[config.mk]
export PLATFORM = ihp-sg13g2
export DESIGN_NAME = alu_divider
export DESIGN_NICKNAME = d
export VERILOG_FILES = /design/src/rtl/alu_divider.sv
export SDC_FILE = /design/constraint.sdc
export NUM_CORES = 1
export LEC_CHECK = 0
export BUFFER_PORTS_ARGS = -buffer_cell sg13g2_buf_2
export CAP_MARGIN = 20
export CORE_AREA = 30 30 232 235
export DETAILED_ROUTE_END_ITERATION = 10
export DIE_AREA = 0 0 262 265
export PLACE_DENSITY = 0.75
export SLEW_MARGIN = 20
export SYNTH_ARGS = -nofsm -noshare
export SYNTH_HDL_FRONTEND = slang
export SYNTH_SLANG_ARGS = --single-unit
[constraint.sdc]
create_clock -name clk -period 3.2 [get_ports clk]
set_input_delay 0.64 -clock clk [delete_from_list [all_inputs] [get_ports clk]]
set_output_delay 0.64 -clock clk [all_outputs]
set_load 0.005 [all_outputs]
[src/rtl/alu_divider.sv]
// Iterative restoring divider for the EX stage: one quotient bit per clock,
// signed (div) or unsigned (divu), results held for write-back into HI/LO.
module alu_divider #(
    parameter int WORD_LENGTH = 32
) (
    input  logic                   clk,
    input  logic                   reset,
    input  logic                   start,
    input  logic                   signed_op,
    input  logic [WORD_LENGTH-1:0] dividend,
    input  logic [WORD_LENGTH-1:0] divisor,
    output logic                   busy,
    output logic                   done,
    output logic [WORD_LENGTH-1:0] quotient,
    output logic [WORD_LENGTH-1:0] remainder,
    output logic                   div_by_zero
);

    localparam int CW = $clog2(WORD_LENGTH + 1);

    typedef enum logic [1:0] {
        IDLE,
        RUN,
        FIX,
        DONE
    } state_t;

    state_t                 state;
    state_t                 next_state;
    logic [CW-1:0]          count;
    logic [WORD_LENGTH-1:0] rem;
    logic [WORD_LENGTH-1:0] quo;
    logic [WORD_LENGTH-1:0] dvs;
    logic                   q_neg;
    logic                   r_neg;
    logic                   dz;

    logic                   dvd_neg;
    logic                   dvs_neg;
    logic [WORD_LENGTH-1:0] dvd_mag;
    logic [WORD_LENGTH-1:0] dvs_mag;
    logic [WORD_LENGTH:0]   rem_shift;
    logic                   trial_ok;

    // The magnitude of the most-negative value is 2^(W-1), which still fits
    // in W unsigned bits, so plain two's-complement negation is enough.
    always_comb begin
        dvd_neg   = signed_op & dividend[WORD_LENGTH-1];
        dvs_neg   = signed_op & divisor[WORD_LENGTH-1];
        dvd_mag   = dvd_neg ? (~dividend + 1'b1) : dividend;
        dvs_mag   = dvs_neg ? (~divisor + 1'b1) : divisor;
        rem_shift = {rem, quo[WORD_LENGTH-1]};
        trial_ok  = rem_shift >= {1'b0, dvs};
    end

    always_comb begin
        next_state = state;
        busy       = 1'b0;
        done       = 1'b0;
        case (state)
            IDLE: if (start) next_state = RUN;
            RUN: begin
                busy = 1'b1;
                if (count == '0) next_state = FIX;
            end
            FIX: begin
                busy       = 1'b1;
                next_state = DONE;
            end
            DONE: begin
                done       = 1'b1;
                next_state = IDLE;
            end
            default: next_state = IDLE;
        endcase
    end

    always_ff @(posedge clk) begin
        if (!reset) begin
            state       <= IDLE;
            count       <= '0;
            rem         <= '0;
            quo         <= '0;
            dvs         <= '0;
            q_neg       <= 1'b0;
            r_neg       <= 1'b0;
            dz          <= 1'b0;
            quotient    <= '0;
            remainder   <= '0;
            div_by_zero <= 1'b0;
        end else begin
            state <= next_state;
            case (state)
                IDLE: begin
                    if (start) begin
                        rem   <= '0;
                        quo   <= dvd_mag;
                        dvs   <= dvs_mag;
                        q_neg <= dvd_neg ^ dvs_neg;
                        r_neg <= dvd_neg;
                        dz    <= (divisor == '0);
                        count <= CW'(WORD_LENGTH);
                    end
                end
                RUN: begin
                    if (count != '0) begin
                        // The true difference is below 2^W, so W-bit wrap is exact.
                        rem   <= trial_ok ? (rem_shift[WORD_LENGTH-1:0] - dvs)
                                          : rem_shift[WORD_LENGTH-1:0];
                        quo   <= {quo[WORD_LENGTH-2:0], trial_ok};
                        count <= count - 1'b1;
                    end
                end
                FIX: begin
                    // A zero divisor leaves |dividend| in rem, so only the quotient is forced.
                    if (dz)
                        quotient <= '1;
                    else
                        quotient <= q_neg ? (~quo + 1'b1) : quo;
                    remainder   <= r_neg ? (~rem + 1'b1) : rem;
                    div_by_zero <= dz;
                end
                default: ;
            endcase
        end
    end

endmodule
==> summary.txt, run 1 <==
Place
  – IO buf count: 134
  – HPWL Detailed: 38,600 um
  – Gp weighted congestion: 0.530
  – Setup WS pre-CTS: 0.574 ns

Critical path
  – Worst path max stage delay: 0.35 ns
  – Crit. End Element: flip-flop
  – CP required: 3.44 ns
  – Worst Setup Path Type: flip-flop to flip-flop
  – Worst path slowest cell: nor4_1
  – Startpoint types: flip-flop
  – Critical path peak fanout: 8
  – CP cell instances: buf_1 > nand2b_1 > nand4_1 > nand2b_1 > nor4_1 > or4_1 > and4_1 > nor4_1 > or3_1 > buf_1 > buf_1 > nor2_1 > xnor2_1 > o21ai_1
  – Worst path most repeated cell: buf_1
  – Worst Path Arrival: 2.84 ns

CTS
  – H-tree levels: 5
  – Total CTS buffers: 49
  – Clock transition at path regs: 0.03 ns
  – Post-CTS Resized: 0
  – Hold_buf cts: 0
  – CTS root buffer: buf_8
  – CTS Sinks: 172
  – CTS tree: built
  – Clock Latency Late Sink: 0.38 ns
  – Post-CTS setup repair buffer count: 0
  – CTS Buffer Depth: 3

STA
  – Final setup viols: 0
  – Final worst-path setup slack: 0.600 ns
  – Rel. slew slack: 0.825
  – Worst-Margin Slew: 0.440 ns
  – Clk_skew: 0.00905 ns
  – FMAX: 385 MHz
  – RSZ-0062 raised after global routing: no
  – Fin crit share: 0.812
  – Final Slew Violations: 0
  – Pins over their fanout limit: 1
  – Final Hold Viols: 0
  – Final min period: 2.60 ns
  – TNS Setup: 0 ns

Synth
  – Cell Area, Synth: 22,100 sq um
  – Netlist cell types: 37
  – Sequential element share of the synthesized area: 0.381
  – YS warnings: 1
  – Cells after Synth: 1,606
  – Syn Area/Cell: 13.8 sq um
  – Top_reg_cell synth: dfrbpq_1
  – Leading area contributor after synthesis: dfrbpq_1
  – Dominant cells by area after synthesis: dfrbpq_1 38%, nor2_1 7.2%, xnor2_1 6.9%
  – Yosys top cell area share: 0.381
  – Yosys reg bits: 172

Global routing
  – Total Routing Usage GR: 0.0911
  – Largest net degree at the start of global routing: 17
  – First-pass GRT wire length: 75,300 um
  – Vias in the first global route: 11,364
  – Initial antenna violation count: 0
  – Total grt overflow: 0

Cells and area
  – # fillers: 2,206
  – Antenna fix cells: 0
  – Area Overhead vs Synth: 16.9%
  – Nets: 2,012
  – Share of post-route cells with drive strength above 1: 0.100

Power and ir drop
  – PwrDens: 266 nW/um^2
  – Maximum VDD drop: 6.45 mV
  – Total leakage power: 1.08 uW

Floorplanning
  – Initial Util: 0.537
  – Die H: 265 um
  – Site Rows: 54
  – Core area: 41,200 sq um
  – Die width: 262 um
  – N_taps: 0
  – I/O pin total: 135
  – Die area: 69,400 sq um

Routing
  – Vias/cell: 5.90
  – Total Wirelength: 48,400 um
  – Remaining DRCs: 0
  – Metal3 wire len: 20,300 um
  – Metal4 routed WL: 1940 um
  – WL per Instance: 24.8 um
  – First-pass iteration count of the detailed router: 5
  – DR vias: 11,538
  – Metal2 wire length: 26,100 um
  – Drt first-iter violations: 667
  – DRT antenna net count: 0

Worst hold path
  – HP Class: flip-flop to flip-flop

Run
  – Max-cap violations: 0

Outcome
  – Outcome: finished with violations
  – Failing checks: fanout limit
==> cell usage after synthesis (4+ instances only) <==
cell type  number
and4_1          5
inv_1          48
xor2_1         69
and3_1         11
buf_4          10
nand3_1        32
a21oi_1       126
nand4_1        25
nor2b_1        65
or2_1          18
nor3_1         72
buf_8           4
a22oi_1        15
or3_1           9
a221oi_1       37
nor4_2          4
nor2_1        220
and2_1         21
mux2_1          4
or4_1          10
xnor2_1       105
nor4_1         19
nand2b_1       51
nand3b_1       14
a21o_1          9
dfrbpq_1      172
buf_1         119
nand2_1       141
o21ai_1       146
buf_2          16
==> cell type report <==
type	count	area, sq um	share of cell area
multi-input cells	1235	12200	0.471
inverters	49	269	0.0104
clock inverters	12	65.3	0.00253
clock buffers	49	1500	0.0582
repair buffers	265	2170	0.0839
flip-flops and latches	172	8430	0.326
tie cells	172	1250	0.0483
==> worst paths after layout <==
check | depth (start not counted) | slack [ns] | start | to
min reg2reg | 2 | 0.30 | remainder[30] | remainder[30]
max | 14 | 0.60 | rem[4] | rem[29]
max reg2reg | 14 | 0.60 | rem[4] | rem[29]
min | 2 | 0.30 | remainder[30] | remainder[30]
==> report_power, final <==
| part | internal (uW) | switching (uW) |
|---|---|---|
| sequential | 3230 | 156 |
| clock | 1490 | 741 |
| combinational | 518 | 741 |
==> worst max-delay path: cells and delay by family (launching register included) <==
family                    cells  cell delay, ns
xor gates and xnor gates      1            0.08
and+or+nand+nor               9            1.54
AOI/OAI and AO/OA             1            0.09
DFF                           1            0.20
buffers and inverters         3            0.55
==> layer usage <==
layer   vias to the layer above  GRT usage  share of wire
Metal5                        -          0        0.00066
Metal4                        6    0.00169          0.040
Metal3                      322      0.137           0.42
Metal2                     5166      0.238           0.54
Metal1                     6044          -              -
==> registers in the layout (all words and copies together), names as in the netlist <==
register	count
quotient	32
r_neg	1
dz	1
q_neg	1
remainder	32
state	2
rem	32
count	6
dvs	32
quo	32
div_by_zero	1
==> stage by stage <==
stage / instances / util / hold slack (ns) / area (sq um) / power (uW)
floorplan: 1777 / - / 0.274 / 23400 / 4260
global placement: 1893 / 0.590 / 0.287 / 24300 / 4630
detailed placement: 1893 / 0.590 / 0.293 / 24300 / 4660
CTS: 1954 / 0.628 / 0.302 / 25800 / 6900
global route: 1954 / 0.628 / 0.318 / 25800 / 7170
finish: 1954 / 0.628 / 0.297 / 25800 / 6880
==> cell usage in the layout (no fill, tap or decap), drive strengths merged <==
cell type,n
nor2b,65
or4,11
and3,11
a21o,9
xor2,69
o21ai,146
nand2b,51
or3,10
tiehi,172
and4,5
a221oi,37
a21oi,126
nor4,23
nand2,142
xnor2,105
nor3,74
and2,21
or2,20
mux2,4
nand4,25
nand3b,14
dfrbpq,172
buf,314
inv,61
nand3,32
a22oi,15
nor2,220
==> cell families after synthesis <==
logic type	synth area share
XOR/XNOR	0.114
flip-flops	0.381
multiplexers	0.00328
buffers and inverters	0.0686
AND/OR/NAND/NOR	0.284
other	0.000328
AO/OA/AOI/OAI	0.148
(Power assumes the default switching activity.)
==> run 2: changes to the inputs <==
- ABC_AREA: default -> 1
- CORE_AREA: 30 30 232 235 -> 30 30 226 229
- DIE_AREA: 0 0 262 265 -> 0 0 256 259
- PLACE_DENSITY: 0.75 -> 0.78
- clock period: 3.2 -> 2.29 ns (I/O delays scaled with it)
==> run 2 against run 1 <==
Against the previous run: the run ends with fanout limit, setup timing unresolved; die area shrank 4.5%; worst hold slack gained 0.0021 ns; sequential power grew 45%; register-to-register slack lost 1.3 ns; sequential cell count is the same; synthesized cell count shrank 5.4%; via count grew 6.8%; largest cell class unchanged; sequential share of layout area shrank 2.2 points; clock power grew 39%; routed wire length grew 3.9%.
==> summary.txt, run 2 <==
STA
  – Final Hold Viols: 0
  – FMAX: 331 MHz
  – Worst-Margin Slew: 0.383 ns
  – TNS Setup: -34.39 ns
  – Clk_skew: 0.00908 ns
  – Final Slew Violations: 0
  – Fin crit share: 1.32
  – Pins over their fanout limit: 1
  – Final setup viols: 74
  – Final min period: 3.02 ns
  – Rel. slew slack: 0.847
  – Final hold slack: 0.299 ns
  – Final worst-path setup slack: -0.732 ns
  – RSZ-0062 raised after global routing: yes

Critical path
  – Worst path most repeated cell: buf_1
  – Worst path slowest cell: dfrbpq_2
  – Critical path peak fanout: 4
  – Worst Path Arrival: 3.27 ns
  – Crit. End Element: flip-flop
  – Worst Setup Path Type: flip-flop to flip-flop
  – Startpoint types: flip-flop
  – Worst path max stage delay: 0.21 ns
  – CP required: 2.54 ns

CTS
  – Clock Latency Late Sink: 0.38 ns
  – CTS Sinks: 172
  – CTS root buffer: buf_8
  – Total CTS buffers: 49
  – CTS tree: built
  – Clock transition at path regs: 0.03 ns
  – H-tree levels: 5
  – CTS Buffer Depth: 3

Cells and area
  – Post-layout util: 0.723
  – Share of post-route cells with drive strength above 1: 0.190
  – Antenna fix cells: 0
  – Finished Layout Cells: 2,216
  – Nets: 2,274
  – Most frequent cells in the layout: 391 x buf_1, 230 x a21oi_1, 202 x o21ai_1
  – Most common cell after layout, fill and taps aside: buf_1
  – Area Overhead vs Synth: 36.0%

Synth
  – Most frequent cell after synthesis: a21oi_1
  – Commonest cells post-synth: 277 x a21oi_1, 202 x o21ai_1, 197 x nand2_1
  – Leading area contributor after synthesis: dfrbpq_1
  – Sequential element share of the synthesized area: 0.413
  – Netlist cell types: 32
  – Syn Area/Cell: 13.4 sq um
  – Cells after Synth: 1,519
  – YS warnings: 1
  – Cell Area, Synth: 20,400 sq um
  – Top_reg_cell synth: dfrbpq_1
  – Dominant cells by area after synthesis: dfrbpq_1 41%, a21oi_1 12%, o21ai_1 9.0%
  – Yosys top cell area share: 0.413
  – Yosys reg bits: 172

Floorplanning
  – N_taps: 0
  – Die width: 256 um
  – Site Rows: 52
  – Core area: 38,400 sq um
  – Initial Util: 0.532
  – Die H: 259 um
  – I/O pin total: 135
  – Die area: 66,300 sq um

Routing
  – Total Wirelength: 50,200 um
  – Remaining DRCs: 0
  – Metal2 wire length: 27,700 um
  – Drt first-iter violations: 712
  – Vias/cell: 5.56
  – DR vias: 12,317
  – First-pass iteration count of the detailed router: 5
  – Metal3 wire len: 19,600 um
  – DRT antenna net count: 0
  – WL per Instance: 22.7 um
  – Metal4 routed WL: 2860 um

Power and ir drop
  – Total leakage power: 0.844 uW
  – PwrDens: 384 nW/um^2
  – Maximum VDD drop: 8.38 mV

Global routing
  – Largest net degree at the start of global routing: 17
  – Vias in the first global route: 11,521
  – Total grt overflow: 0
  – Total Routing Usage GR: 0.0945
  – First-pass GRT wire length: 74,500 um
  – Initial antenna violation count: 0

Place
  – IO buf count: 134
  – HPWL Detailed: 37,400 um
  – Placed insts: 2,067
  – Gp weighted congestion: 0.530

Outcome
  – Outcome: finished with violations
  – Failing checks: fanout limit, setup timing

Worst hold path
  – HP Class: input pin to flip-flop

Run
  – Max-cap violations: 0
[run 2: changes by cell type after synthesis, sizes merged, moves of 46 or more]
cell and change:
a21oi +152, nand2 +57, nor3 -55, buf -54, nor2b -46, o21ai +56
inv +83
[run 2: power by group]
part           switching [uW]  internal [uW]  total [uW]
Sequential                228           4670        4900
Combinational            1530           1110        2640
Clock                    1030           2090        3120
Total                    2790           7860       10700
[run 2: kinds of logic after synthesis]
kind of cell / Yosys count / share of synthesized area
flops: 172 / 0.413
buf+inv: 227 / 0.0810
xor+xnor: 103 / 0.0732
simple gates: 514 / 0.207
other cells: 1 / 0.000355
compound gates: 502 / 0.226
[run 2: cell type report]
class | instances | area, sq um
Clock buffer | 49 | 1500
Clock inverter | 12 | 65.3
Fill cell | 1817 | 10600
Inverter | 132 | 795
Multi-Input combinational cell | 1119 | 10900
Sequential cell | 172 | 8430
Tie cell | 172 | 1250
Timing Repair Buffer | 560 | 4830
[run 2: critical path, delay by kind of cell (launching register included)]
kind | cells | cell delay (ns)
DFF | 1 | 0.21
xor gates and xnor gates | 1 | 0.11
AOI/OAI and AO/OA | 4 | 0.29
buffers and inverters | 17 | 1.15
and+or+nand+nor | 15 | 1.16
[run 2: repair_timing]
item | CTS | global route
gates resized for setup | 29 | 116
hold buffers | 0 | 0
endpoints found under the setup margin | 70 | 78
setup buffers | 28 | 66
pin swaps | 11 | 51
[run 2: metal layers]
layer	GRT usage	vias to the layer above	part of all wire
Metal1	-	6360	-
Metal2	0.256	5454	0.55
Metal3	0.135	503	0.39
Metal4	0.00112	0	0.057
Metal5	0	-	0
[run 2: final timing paths]
kind	end	slack, ns	depth (start not counted)	startpoint
worst max-delay path	rem[17]	-0.73	37	rem[1]
worst min-delay path	quo[0]	0.30	3	reset
worst max register to register	rem[17]	-0.73	37	rem[1]
worst min register to register	count[3]	0.32	2	count[3]
[run 2: per-stage QoR]
stage	area, sq um	setup WS, ns	total power [uW]
after floorplan	22100	-0.506	6340
after global placement	24700	-0.812	7140
after detailed placement	24700	-0.892	7210
final	27800	-0.732	10700
after global routing	27800	-1.03	11100
after CTS	26700	-0.587	10400
==> run 3: changes to the inputs <==
- CORE_AREA: 30 30 226 229 -> 30 30 209 248
- DIE_AREA: 0 0 256 259 -> 0 0 239 278
==> run 3 against run 2 <==
Against the previous run: the run still ends with fanout limit, setup timing unresolved; sequential share of layout area down 1.8 points; setup slack got worse by 0.53 ns; routed wire length increased by 38%; register-to-register slack got worse by 0.53 ns; sequential power about the same; die area is 0.21% higher; via count grew 22%; total power up 11%; design area increased by 6.5%; critical path type unchanged.
==> summary.txt, run 3 (synthesis results as in run 2) <==
Outcome
  – Outcome: finished with violations
  – Failing checks: fanout limit, setup timing

Power and ir drop
  – Cell Int Power: 8330 uW
  – Combinational share of power: 0.314
  – Total leakage power: 0.799 uW
  – Net Sw Power: 3450 uW
  – Sw Ratio: 0.293
  – Sequential Power Share: 0.418
  – Maximum VDD drop: 9.55 mV
  – Overall Power: 11,800 uW
  – Clock power share: 0.268
  – PwrDens: 399 nW/um^2

Routing
  – DR vias: 15,080
  – DRT antenna net count: 0
  – Drt first-iter violations: 1,555
  – Total Wirelength: 69,200 um
  – First-pass iteration count of the detailed router: 5
  – Remaining DRCs: 0
  – Vias/cell: 6.24
  – WL per Instance: 28.6 um

Cells and area
  – Area Overhead vs Synth: 44.7%
  – Post-layout util: 0.768
  – Finished Layout Cells: 2,416
  – Nets: 2,474
  – # fillers: 1,541
  – Area of the multi-input gates: 11,000 sq um
  – Most common cell after layout, fill and taps aside: buf_1
  – Antenna fix cells: 0
  – Register Area: 8430 sq um
  – Share of post-route cells with drive strength above 1: 0.195
  – Most frequent cells in the layout: 577 x buf_1, 221 x a21oi_1, 202 x o21ai_1

Place
  – IO buf count: 134
  – Setup WS pre-CTS: -0.821 ns
  – HPWL Detailed: 37,500 um
  – Gp weighted congestion: 0.527
  – Placed insts: 2,060

Worst hold path
  – HP Class: input pin to flip-flop
  – Hold path startpoint: divisor[18]

Critical path
  – Reg2reg start: rem[0]
  – Worst path most repeated cell: buf_1
  – Worst Path Arrival: 3.81 ns
  – Crit. End Element: flip-flop
  – Startpoint types: flip-flop
  – Worst Setup Path Type: flip-flop to flip-flop
  – Worst path slowest cell: dfrbpq_2
  – CP required: 2.55 ns
  – Critical path peak fanout: 3
  – Launch point of the worst path: rem[0]
  – Worst path max stage delay: 0.20 ns

Global routing
  – Vias in the first global route: 13,423
  – Initial antenna violation count: 0
  – Total Routing Usage GR: 0.120
  – Total grt overflow: 0
  – First-pass GRT wire length: 93,300 um
  – Largest net degree at the start of global routing: 17

CTS
  – CTS Sinks: 172
  – CTS tree: built
  – Hold_buf cts: 0
  – H-tree levels: 5
  – Total CTS buffers: 49
  – CTS root buffer: buf_8
  – Clock transition at path regs: 0.04 ns
  – Clock Latency Late Sink: 0.39 ns
  – CTS Buffer Depth: 3

STA
  – Final Slew Violations: 0
  – Fin crit share: 1.55
  – Final Hold Viols: 0
  – RSZ-0062 raised after global routing: yes
  – Final min period: 3.55 ns
  – Final hold slack: 0.309 ns
  – Clk_skew: 0.0195 ns
  – Pins over their fanout limit: 1
  – Final setup viols: 81
  – Worst-Margin Slew: 0.359 ns
  – Rel. slew slack: 0.857
  – Final worst-path setup slack: -1.26 ns
  – FMAX: 282 MHz

Floorplanning
  – Die H: 278 um
  – Die width: 239 um
  – Core area: 38,500 sq um
  – I/O pin total: 135
  – Die area: 66,400 sq um
  – Initial Util: 0.531
  – Site Rows: 57
  – N_taps: 0

Run
  – Max-cap violations: 0
## run 3: cell types whose count changed in the layout (fill, tap and decap cells not counted), sizes merged
| cell | change |
|---|---|
| buf | +200 |
## run 3: worst paths after layout
path | slack [ns] | cells after the start | endpoint
worst max-delay path | -1.26 | 41 | rem[5]
worst max register to register | -1.26 | 41 | rem[5]
worst min-delay path | 0.31 | 3 | dvs[18]
worst min register to register | 0.32 | 2 | div_by_zero
## run 3: area by class of cell
type,count,share of cell area
tie cells,172,0.0422
inverters,132,0.0272
clock buffers,49,0.0509
repair buffers,760,0.219
multi-input cells,1119,0.373
clock inverters,12,0.00221
flip-flops and latches,172,0.285
## run 3: timing repair
action                     4_1_cts  5_1_grt
setup buffers                  294      105
setup endpoints to repair       69       88
gates resized for setup         68      129
pin swaps                       37       63
cloned                           0        0
## run 3: power by group through the flow
| stage | clock, uW | combinational (uW) | sequential (uW) |
|---|---|---|---|
| detailed placement | 0 | 2290 | 4920 |
| floorplan | 0 | 1470 | 4870 |
| global route | 3320 | 4020 | 4950 |
| CTS | 3130 | 3180 | 4890 |
| global placement | 0 | 2220 | 4910 |
| finish | 3160 | 3700 | 4920 |
## run 3: worst max-delay path, delay by kind of cell, from the launching register on
family / cells / cell delay, ns
AND/OR/NAND/NOR: 6 / 0.43
buffers and inverters: 31 / 2.31
flip-flops: 1 / 0.20
AO/OA/AOI/OAI: 4 / 0.46
## run 3: metal layers
metal | up-vias | share of wire | routed length [um] | global-route usage
Metal4 | 64 | 0.19 | 13400 | 0.0330
Metal1 | 6775 | - | - | -
Metal2 | 6779 | 0.47 | 32300 | 0.325
Metal5 | - | 0.0032 | 220 | 0
Metal3 | 1462 | 0.34 | 23200 | 0.147
## run 3: stage by stage
step / area [sq um] / TNS [ns]
after floorplan: 22100 / -13.96
after global placement: 24700 / -33.20
after detailed placement: 24700 / -40.77
after CTS: 28800 / -30.43
after global routing: 29600 / -72.62
final: 29600 / -60.91
